`config.mk`:
```
export PLATFORM = asap7
export DESIGN_NAME = leng_find_flat
export DESIGN_NICKNAME = d
export VERILOG_FILES = /design/src/rtl/leng_find_if.sv /design/src/rtl/leng_find.sv /design/src/flat_wrapper.sv
export SDC_FILE = /design/constraint.sdc
export NUM_CORES = 1
export LEC_CHECK = 0
export BUFFER_PORTS_ARGS = -buffer_cell BUFx2_ASAP7_75t_R
export CAP_MARGIN = 30
export CORE_UTILIZATION = 46
export CORNER = BC
export DETAILED_ROUTE_END_ITERATION = 8
export PLACE_DENSITY_LB_ADDON = 0.1
export SKIP_LAST_GASP = 1
export SYNTH_ARGS = -nofsm -noshare
export SYNTH_HDL_FRONTEND = slang
export SYNTH_SLANG_ARGS = --single-unit
```
`constraint.sdc`:
```
# times in ps, capacitances in fF
create_clock -name clk_i -period 265 [get_ports clk_i]
set_clock_uncertainty 10 [all_clocks]
set_input_delay 13.25 -clock clk_i [delete_from_list [all_inputs] [get_ports clk_i]]
set_output_delay 13.25 -clock clk_i [all_outputs]
set_load 5 [all_outputs]
```
`src/rtl/leng_find_if.sv`:
```
// leng_find_if
//   Bundles the sample-side and result-side signals of leng_find.
//   Signals:
//      en       sample enable, driven by the producer
//      in       32-bit unsigned value to measure, driven by the producer
//      len      registered decimal digit count (1..10, 0 after reset)
//      len_vld  high for the single cycle following each enabled sample
//   Modports:
//      master   producer/consumer side (drives en/in, observes len/len_vld)
//      slave    leng_find side (observes en/in, drives len/len_vld)
interface leng_find_if;
   logic        en;
   logic [31:0] in;
   logic [3:0]  len;
   logic        len_vld;

   modport master (
      output en,
      output in,
      input  len,
      input  len_vld
   );

   modport slave (
      input  en,
      input  in,
      output len,
      output len_vld
   );
endinterface

```
`src/rtl/leng_find.sv`:
```
// leng_find
//   Registered decimal-digit counter. Reports how many base-10 digits are
//   needed to print the 32-bit unsigned sample presented with en, one
//   cycle after it is sampled. The result is held while en is low.
//   Ports:
//      clk_i   system clock, rising edge
//      rst_ni  synchronous active-low reset, priority over en
//      bus     leng_find_if.slave: en, in (inputs); len, len_vld (outputs)
module leng_find (
   input  logic        clk_i,
   input  logic        rst_ni,
   leng_find_if.slave  bus
);

   localparam logic [31:0] THR [9] = '{
      32'd10,
      32'd100,
      32'd1000,
      32'd10000,
      32'd100000,
      32'd1000000,
      32'd10000000,
      32'd100000000,
      32'd1000000000
   };

   logic [8:0] ge;
   logic [3:0] digits;
   logic [3:0] len_q,     len_d;
   logic       len_vld_q, len_vld_d;

   // Nine independent unsigned compares; operands are declared unsigned so
   // bit 31 carries magnitude only.
   always_comb begin
      for (int i = 0; i < 9; i++) begin
         ge[i] = (bus.in >= THR[i]);
      end
   end

   // The compare vector is thermometer coded, so the highest set bit fixes
   // the digit count. A priority encode keeps the result bounded to 1..10.
   always_comb begin
      digits = 4'd1;
      for (int i = 0; i < 9; i++) begin
         if (ge[i]) digits = 4'(i + 2);
      end
   end

   always_comb begin
      len_d     = len_q;
      len_vld_d = 1'b0;
      if (bus.en) begin
         len_d     = digits;
         len_vld_d = 1'b1;
      end
   end

   always_ff @(posedge clk_i) begin
      if (!rst_ni) begin
         len_q     <= 4'd0;
         len_vld_q <= 1'b0;
      end else begin
         len_q     <= len_d;
         len_vld_q <= len_vld_d;
      end
   end

   assign bus.len     = len_q;
   assign bus.len_vld = len_vld_q;

endmodule

```
`src/flat_wrapper.sv`:
```
// flat-port wrapper written by rule: the top's interface ports become plain ports
module leng_find_flat 
  (clk_i, rst_ni, bus_en, bus_in, bus_len, bus_len_vld);
  leng_find_if bus_i ();
  input  logic clk_i;
  input  logic rst_ni;
  input wire logic [$bits(bus_i.en)-1:0] bus_en;
  input wire logic [$bits(bus_i.in)-1:0] bus_in;
  output wire logic [$bits(bus_i.len)-1:0] bus_len;
  output wire logic [$bits(bus_i.len_vld)-1:0] bus_len_vld;
  assign bus_i.en = bus_en;
  assign bus_i.in = bus_in;
  assign bus_len = bus_i.len;
  assign bus_len_vld = bus_i.len_vld;
  leng_find u_core (.clk_i(clk_i), .rst_ni(rst_ni), .bus(bus_i));
endmodule
```
# --- Word level (Yosys, flattened, before mapping) ---
# Index checks and enable logic that the tools add are counted.
totals:
  regBits: 5
  inputBits: 35
  word_cells: 21
classes:
  mux: 10
  magnitude_cmp: 9
ops:
  columns: ["op", "count"]
  rows:
  - ["$ge A32 B10 Y1 const B", 1]
  - ["$ge A32 B14 Y1 const B", 1]
  - ["$ge A32 B17 Y1 const B", 1]
  - ["$ge A32 B20 Y1 const B", 1]
  - ["$ge A32 B24 Y1 const B", 1]
  - ["$ge A32 B27 Y1 const B", 1]
  - ["$ge A32 B30 Y1 const B", 1]
  - ["$ge A32 B4 Y1 const B", 1]
  - ["$ge A32 B7 Y1 const B", 1]
  - ["$mux W3", 4]
  - ["$mux W4", 3]
  - ["$mux W2", 2]
  - ["$mux W1", 1]

# --- Logic depth before layout (Yosys ltp) ---
# Gate-level depths: netlist (run 1).
logic_depth:
  ltp_word: 10
  depth_mapped: 7

# --- Least setup slack after synthesis (run 1) ---
# No wires, ideal clock.
synth_path:
  kind: "input port to flip-flop"
  from: "in bus_in[29]"
  to: "reg u_core.len_q[0] (netlist: u_core.bus.len[0])"
  setup_ps: 15.3
  required_ps: 239.7
  n_path_buf: 0
  slack_ps: 59.2
  path_stages: 7
  t_arrival_ps: 180.5
  path_cell_list: "OR4x1 > OR5x1 > AO221x2 > NOR2x2 > AO221x1 > AO31x2 > AO32x2"
synth_via:
  elab_chain_cells: 10
synth_rtl:
  columns: ["item", "line", "source"]
  rows:
  - ["from (decl)", "flat_wrapper.sv:8", "input wire logic [$bits(bus_i.in)-1:0] bus_in;"]
  - ["$ge A32 B4 Y1", "leng_find.sv:36", "ge[i] = (bus.in >= THR[i]);"]
  - ["$mux W2 (2 in series)", "leng_find.sv:45", "if (ge[i]) digits = 4'(i + 2);"]
  - ["$mux W3 (4 in series)", "leng_find.sv:45", null]
  - ["$mux W4 (2 in series)", "leng_find.sv:45", null]
  - ["$mux W4 *", "leng_find.sv:45", null]
  - ["to (signal assigned)", "leng_find.sv:63", "len_q <= len_d;"]
  - ["to (decl)", "leng_find.sv:29", "logic [3:0] len_q, len_d;"]
# Every way passes the cells marked *; elsewhere a longest branch is shown, timed or not.
# A chain may end at the register's enable or synchronous reset.

# --- Worst setup path in the final report (run 1) ---
# Same ends and word-level chain as after synthesis.

==> out/metrics.cfg, run 1 <==
[yosys]
synth_warnings=1
async_flop_share_pct=0
netlist_instances=100
synthFlopType=DFFHQNx1
netlist_area_um2=10.6
synth_area_per_cell_um2=0.106
syn_nets=135
ys_ff_latch=5
ys_seq_area_share_pct=13.8
synthDistinctLibCells=25

[critical_path]
path_class=primary input to flip-flop
cp.arrival_ps=199
rr_endpoint=u_core.bus.len[1]$_SDFFE_PN0P_
worst_setup_path_end_kind=flip-flop
path_cells=BUFx2, OR4x1, OR5x1, AO221x2, NOR2x2, AO221x1, AO31x2, AO32x2
worst-path-buf-inv=1
cp.depth=8
crit_slowest_cell=OR5x1
critPathLaunchType=primary input
r2r_slack_ps=173
worstPathMaxFanout=4
crit_required_ps=273
r2r-start=u_core.bus.len[1]$_SDFFE_PN0P_
reg2reg_depth=4
crit_start=bus_in[29]
worstSetupEndpoint=u_core.bus.len[0]$_SDFFE_PN0P_
path_delay_family=compound AO/OA/AOI/OAI gates
cp_slowest_stage_delay_ps=41

[finish]
nets=181
area_delta_synth_final_pct=40.4
drive_gt1_share_pct=53.1
final_area_um2=14.8
fin_cells=179
n_antenna_cell=0
fin_util_pct=68.0

[timing]
rsz0062_at_grt=no
fin_hold_ws_ps=6.64
clock.fmax_mhz=5240
setup_viol=0
drv_slew=0
finalSetupTns_ps=0
min_period_ps=191
worst_pin_slew_ps=23.2
post-route-period-util_pct=72.0
hold_viol=0
slew_headroom_pct=92.8

[place]
hpwl_um=218
io_buffer_count=38
place_area_um2=14.3
dpl.cell_count=172
gp_congestion=0.488

[drt]
drc_errors=0
viasPerCell=6.33
drt_first_pass_iters=2
wl_um=255
drtIter0Drc=19
routedWlPerCell_um=1.42
drt.antenna.violating_nets=0
num_vias=1133

[power_and_ir_drop]
internal_power_mw=0.0725
combPwrFrac_pct=41.9
leakagePower_nw=9.21
clkPwrFrac_pct=29.7
p_seq_share_pct=28.4
power.switching_mw=0.0344
swShare_pct=32.2
pwr_density_cell_mw_per_mm2=7210
peakVddDrop_v=0.00278

[clocking]
cts_buffer_depth=2
cts_resized=0
clock_sinks=5
cts_made_buffers=3
cts_tree=done
worstSkewPairLatency_ps=27
cts.clk_slew.worst_paths_ps=9
cts-htree-levels=1
cts_root_buf=BUFx2

[global_route]
grt_max_degree=9
grt_pass1_vias=1166
grt_remaining_overflow=0
grt_use_total_pct=7.18
grt_pass1_wl_um=421

[run_status]
status=finished, final reports clean

[floorplanning]
start_util_pct=48.5
die_h_um=6.79
fp.dieArea_um2=46.1
rows=17
core_um2=21.8
io_pins=40
die_w_um=6.79

[job]
drv_cap=0

[hold_path]
hp-class=primary input to flip-flop

cells by family after synthesis:
| family | after synthesis | synth area share, % |
|---|---|---|
| AND/OR/NAND/NOR | 54 | 49.1 |
| flip-flops | 5 | 13.8 |
| AO/OA/AOI/OAI | 29 | 32.1 |
| buffers and inverters | 12 | 4.97 |
stage by stage:
step                setup WS, ps  power, mW
CTS                         74.2      0.107
floorplan                   59.2     0.0521
global placement            42.0     0.0742
global route                70.8      0.110
finish                      74.2      0.107
detailed placement          41.4     0.0746
layer usage:
metal	track usage, %	wire [µm]	vias up	part of all wire (%)
M4	2.76	20	27	7.8
M6	0	0	0	0
M7	0	0	-	0
M3	15.3	125	61	49
M5	3.61	21	0	8.2
M1	-	-	478	-
M2	13.3	87	567	34
power groups by stage:
stage                     clock (mW)  sequential, mW  combinational (mW)
after detailed placement           0          0.0310              0.0435
after floorplan                    0          0.0310              0.0211
after global routing          0.0333          0.0304              0.0467
after CTS                     0.0319          0.0304              0.0447
final                         0.0318          0.0304              0.0448
after global placement             0          0.0310              0.0432
worst min path at each step:
stage / startpoint / to / slack [ps] / cells after the start
after global routing: rst_ni / u_core.bus.len[2]$_SDFFE_PN0P_ / 6 / 3
final: rst_ni / u_core.bus.len[2]$_SDFFE_PN0P_ / 7 / 3
after CTS: rst_ni / u_core.bus.len[2]$_SDFFE_PN0P_ / 6 / 3
after global placement: rst_ni / u_core.bus.len[1]$_SDFFE_PN0P_ / 21 / 3
after detailed placement: rst_ni / u_core.bus.len[1]$_SDFFE_PN0P_ / 21 / 3
after floorplan: rst_ni / u_core.bus.len[1]$_SDFFE_PN0P_ / 2 / 2
tightest hold or removal path, delay by kind of cell:
family          cells  cell delay, ps
compound gates      1              13
buf+inv             2              27
state kept, by name, indices dropped and copies added (netlist names):
| register | cells |
|---|---|
| u_core.bus.len | 4 |
| u_core.bus.len_vld | 1 |
timing repair:
item,CTS,global route
hold buffers,3,0
hold endpoints to repair,3,0
setup buffers,0,0
layout by cell type, fill, tap and decap left out:
cell	n
AND2x2	4
AND3x1	6
AND4x1	5
AND5x1	2
AO211x2	1
AO21x1	7
AO221x1	1
AO221x2	1
AO31x2	1
AO32x2	1
AOI21x1	2
BUFx2	45
DFFHQNx1	5
INVx1	12
NAND2x1	1
NOR2x1	4
NOR2x2	1
OA211x2	6
OA21x2	7
OAI21x1	2
OR2x2	8
OR2x4	1
OR3x1	9
OR3x4	1
OR4x1	10
OR5x1	2
layout make-up:
| cell class | instances | area [µm²] |
|---|---|---|
| flip-flops and latches | 5 | 1.46 |
| repair buffers | 41 | 2.99 |
| multi-input cells | 83 | 8.59 |
| well taps | 34 | 0.991 |
| fillers | 155 | 6.97 |
| inverters | 12 | 0.525 |
| clock buffers | 4 | 0.292 |
cells in the mapped netlist (2+ instances only):
cell / count / area share [%]
OR5x1: 2 / 2.2
AND4x1: 5 / 4.8
OA211x2: 6 / 6.6
DFFHQNx1: 5 / 14
OA21x2: 7 / 6.8
OR2x2: 8 / 6.6
AO21x1: 7 / 5.8
OAI21x1: 2 / 2.2
AOI21x1: 2 / 2.2
AND5x1: 2 / 2.2
NOR2x1: 4 / 3.3
AND3x1: 6 / 5.0
OR3x1: 9 / 7.4
INVx1: 12 / 5.0
OR4x1: 10 / 9.7
AND2x2: 4 / 3.3
Power figures use the tool's default switching activity.
==> inputs of run 2 (changes only) <==
==> constraint.sdc (replaced) <==
# times in ps, capacitances in fF
create_clock -name clk_i -period 190 [get_ports clk_i]
set_clock_uncertainty 10 [all_clocks]
set_input_delay 9.5 -clock clk_i [delete_from_list [all_inputs] [get_ports clk_i]]
set_output_delay 9.5 -clock clk_i [all_outputs]
set_load 5 [all_outputs]
==> run 2 against run 1 <==
  * Sequential power rose by 39%
  * Worst hold slack worse by 3.7 ps
  * Register-to-register slack got worse by 75 ps
  * Via count grew 4.6%
  * Sequential share of layout area decreased by 0.78 points
  * Total power is 46% higher
  * Critical path depth unchanged
  * First-iteration DRC count increased by 42%
  * Global-route usage rose by 0.23 points
  * Largest cell class unchanged
==> out/metrics.cfg, run 2 (synthesis gave the netlist of run 1 again) <==
[place]
io_buffer_count=38  ; unchanged
gp_congestion=0.493  ; +0.98%
dpl.cell_count=186  ; +8.1%
hpwl_um=235  ; +7.8%

[drt]
routedWlPerCell_um=1.34  ; -5.8%
num_vias=1185  ; +4.6%
drt_first_pass_iters=3  ; +1
drc_errors=0  ; unchanged
wl_m4_um=33  ; +65%
viasPerCell=6.14  ; -3.0%
drtIter0Drc=27  ; +8
wl_m2_um=81  ; -6.9%
wl_um=259  ; +1.6%
wl_m3_um=128  ; +2.4%
drt.antenna.violating_nets=0  ; unchanged

[critical_path]
path_cells=BUFx2, OR4x1, OR5x1, AO221x2, NOR2x2, AO221x1, AO31x2, AO32x2
cp_slowest_stage_delay_ps=36  ; -5 ps
worstPathMaxFanout=4  ; unchanged
reg2reg_depth=4  ; unchanged
critPathLaunchType=primary input
cp.arrival_ps=185  ; -14 ps
crit_slowest_cell=OR5x1
crit_required_ps=197  ; -76 ps
path_class=primary input to flip-flop
worst_setup_path_end_kind=flip-flop

[global_route]
grt_max_degree=7  ; -2
grt_remaining_overflow=0  ; unchanged
grt_use_total_pct=7.42  ; +0.23 points
grt_pass1_wl_um=446  ; +5.9%
grt_pass1_vias=1283  ; +10%

[clocking]
worstSkewPairLatency_ps=26  ; about the same
cts-htree-levels=1  ; unchanged
cts_made_buffers=3  ; unchanged
cts_tree=done
cts_buffer_depth=2  ; unchanged
cts.clk_slew.worst_paths_ps=9  ; about the same
clock_sinks=5  ; unchanged
cts_root_buf=BUFx2

[finish]
fin_util_pct=73.9  ; +5.9 points
fin_cells=193  ; +7.8%
final_cell_mix=BUFx2, BUFx3, INVx1, OR4x1, OR3x1
largest_register_ffs=4  ; unchanged
final_common_cell=BUFx2
n_antenna_cell=0  ; unchanged
area_delta_synth_final_pct=52.6
nets=195  ; +7.7%
drive_gt1_share_pct=57.2  ; +4.1 points
fill_cells=145  ; -6.5%

[power_and_ir_drop]
pwr_density_cell_mw_per_mm2=9720  ; +35%
clkPwrFrac_pct=28.0  ; -1.7 points
p_seq_share_pct=27.0  ; -1.4 points
peakVddDrop_v=0.00407  ; +47%
combPwrFrac_pct=45.0  ; +3.1 points
power.switching_mw=0.0491  ; +43%
swShare_pct=31.3  ; -0.86 points
internal_power_mw=0.108  ; +48%
leakagePower_nw=10.3  ; +12%

[timing]
worst_pin_slew_ps=24.2  ; +1.08 ps
min_period_ps=178
hold_viol=0  ; unchanged
clock.fmax_mhz=5620
drv_slew=0  ; unchanged
finalSetupTns_ps=0  ; unchanged
post-route-period-util_pct=93.7
rsz0062_at_grt=no
setup_viol=0  ; unchanged
slew_headroom_pct=92.4  ; -0.34 points

[run_status]
status=finished, final reports clean

[hold_path]
min_delay_path_depth=3  ; unchanged
hp-class=primary input to flip-flop

[floorplanning]
io_pins=40  ; unchanged
rows=17  ; unchanged
die_w_um=6.79  ; unchanged
fp.dieArea_um2=46.1  ; unchanged
start_util_pct=48.5  ; unchanged
core_um2=21.8  ; unchanged
die_h_um=6.79  ; unchanged

[job]
drv_cap=0  ; unchanged

## run 2: metrics by stage
stage | power [mW] | hold slack, ps | setup slack [ps] | area (µm²)
2_1_floorplan | 0.0727 | -1.75 | -4.31 | 10.6
3_3_place_gp | 0.111 | 17.0 | -15.1 | 15.6
3_5_place_dp | 0.112 | 17.1 | -19.2 | 15.6
4_1_cts | 0.157 | 2.52 | 13.5 | 16.1
5_1_grt | 0.162 | 2.18 | 11.2 | 16.1
6_report | 0.157 | 2.93 | 12.0 | 16.1
## run 2: final cells by class
| cell class | count | area [µm²] | share of cell area (%) |
|---|---|---|---|
| Inverter | 12 | 0.525 | 3.25 |
| Clock buffer | 4 | 0.292 | 1.81 |
| Timing Repair Buffer | 55 | 4.27 | 26.5 |
| Tap cell | 34 | 0.991 | 6.15 |
| Sequential cell | 5 | 1.46 | 9.04 |
| Multi-Input combinational cell | 83 | 8.59 | 53.3 |
## run 2: worst paths after layout
check                                 start                              to  slack, ps
max                              bus_in[30]  u_core.bus.len[0]$_SDFFE_PN0P_         12
min                                  rst_ni  u_core.bus.len[2]$_SDFFE_PN0P_          3
min reg2reg  u_core.bus.len[0]$_SDFFE_PN0P_  u_core.bus.len[0]$_SDFFE_PN0P_         36
max reg2reg  u_core.bus.len[1]$_SDFFE_PN0P_  u_core.bus.len[1]$_SDFFE_PN0P_         97
## run 2: layer usage
metal,track usage [%],vias to the layer above,share of wire (%)
M1,-,506,-
M2,13.1,585,31
M7,0,-,0
M5,2.93,0,6.2
M4,3.72,23,13
M6,0,0,0
M3,16.2,71,49
## run 2: repair_timing
| item | 4_1_cts | 5_1_grt |
|---|---|---|
| hold endpoints to repair | 4 | 0 |
| setup buffers | 0 | 0 |
| hold buffers | 3 | 0 |
| gates resized for setup | 0 | 0 |
## run 2: power by group through the flow
stage          registers [mW]  logic, mW  clock network (mW)
2_1_floorplan          0.0432     0.0295                   0
3_3_place_gp           0.0433     0.0682                   0
3_5_place_dp           0.0433     0.0690                   0
4_1_cts                0.0424     0.0706              0.0445
5_1_grt                0.0424     0.0733              0.0465
6_report               0.0424     0.0705              0.0438
## run 2: worst max-delay path: cells and delay by family
family          cells  cell delay, ps
compound gates      4              90
simple gates        3              72
buf+inv             1              12
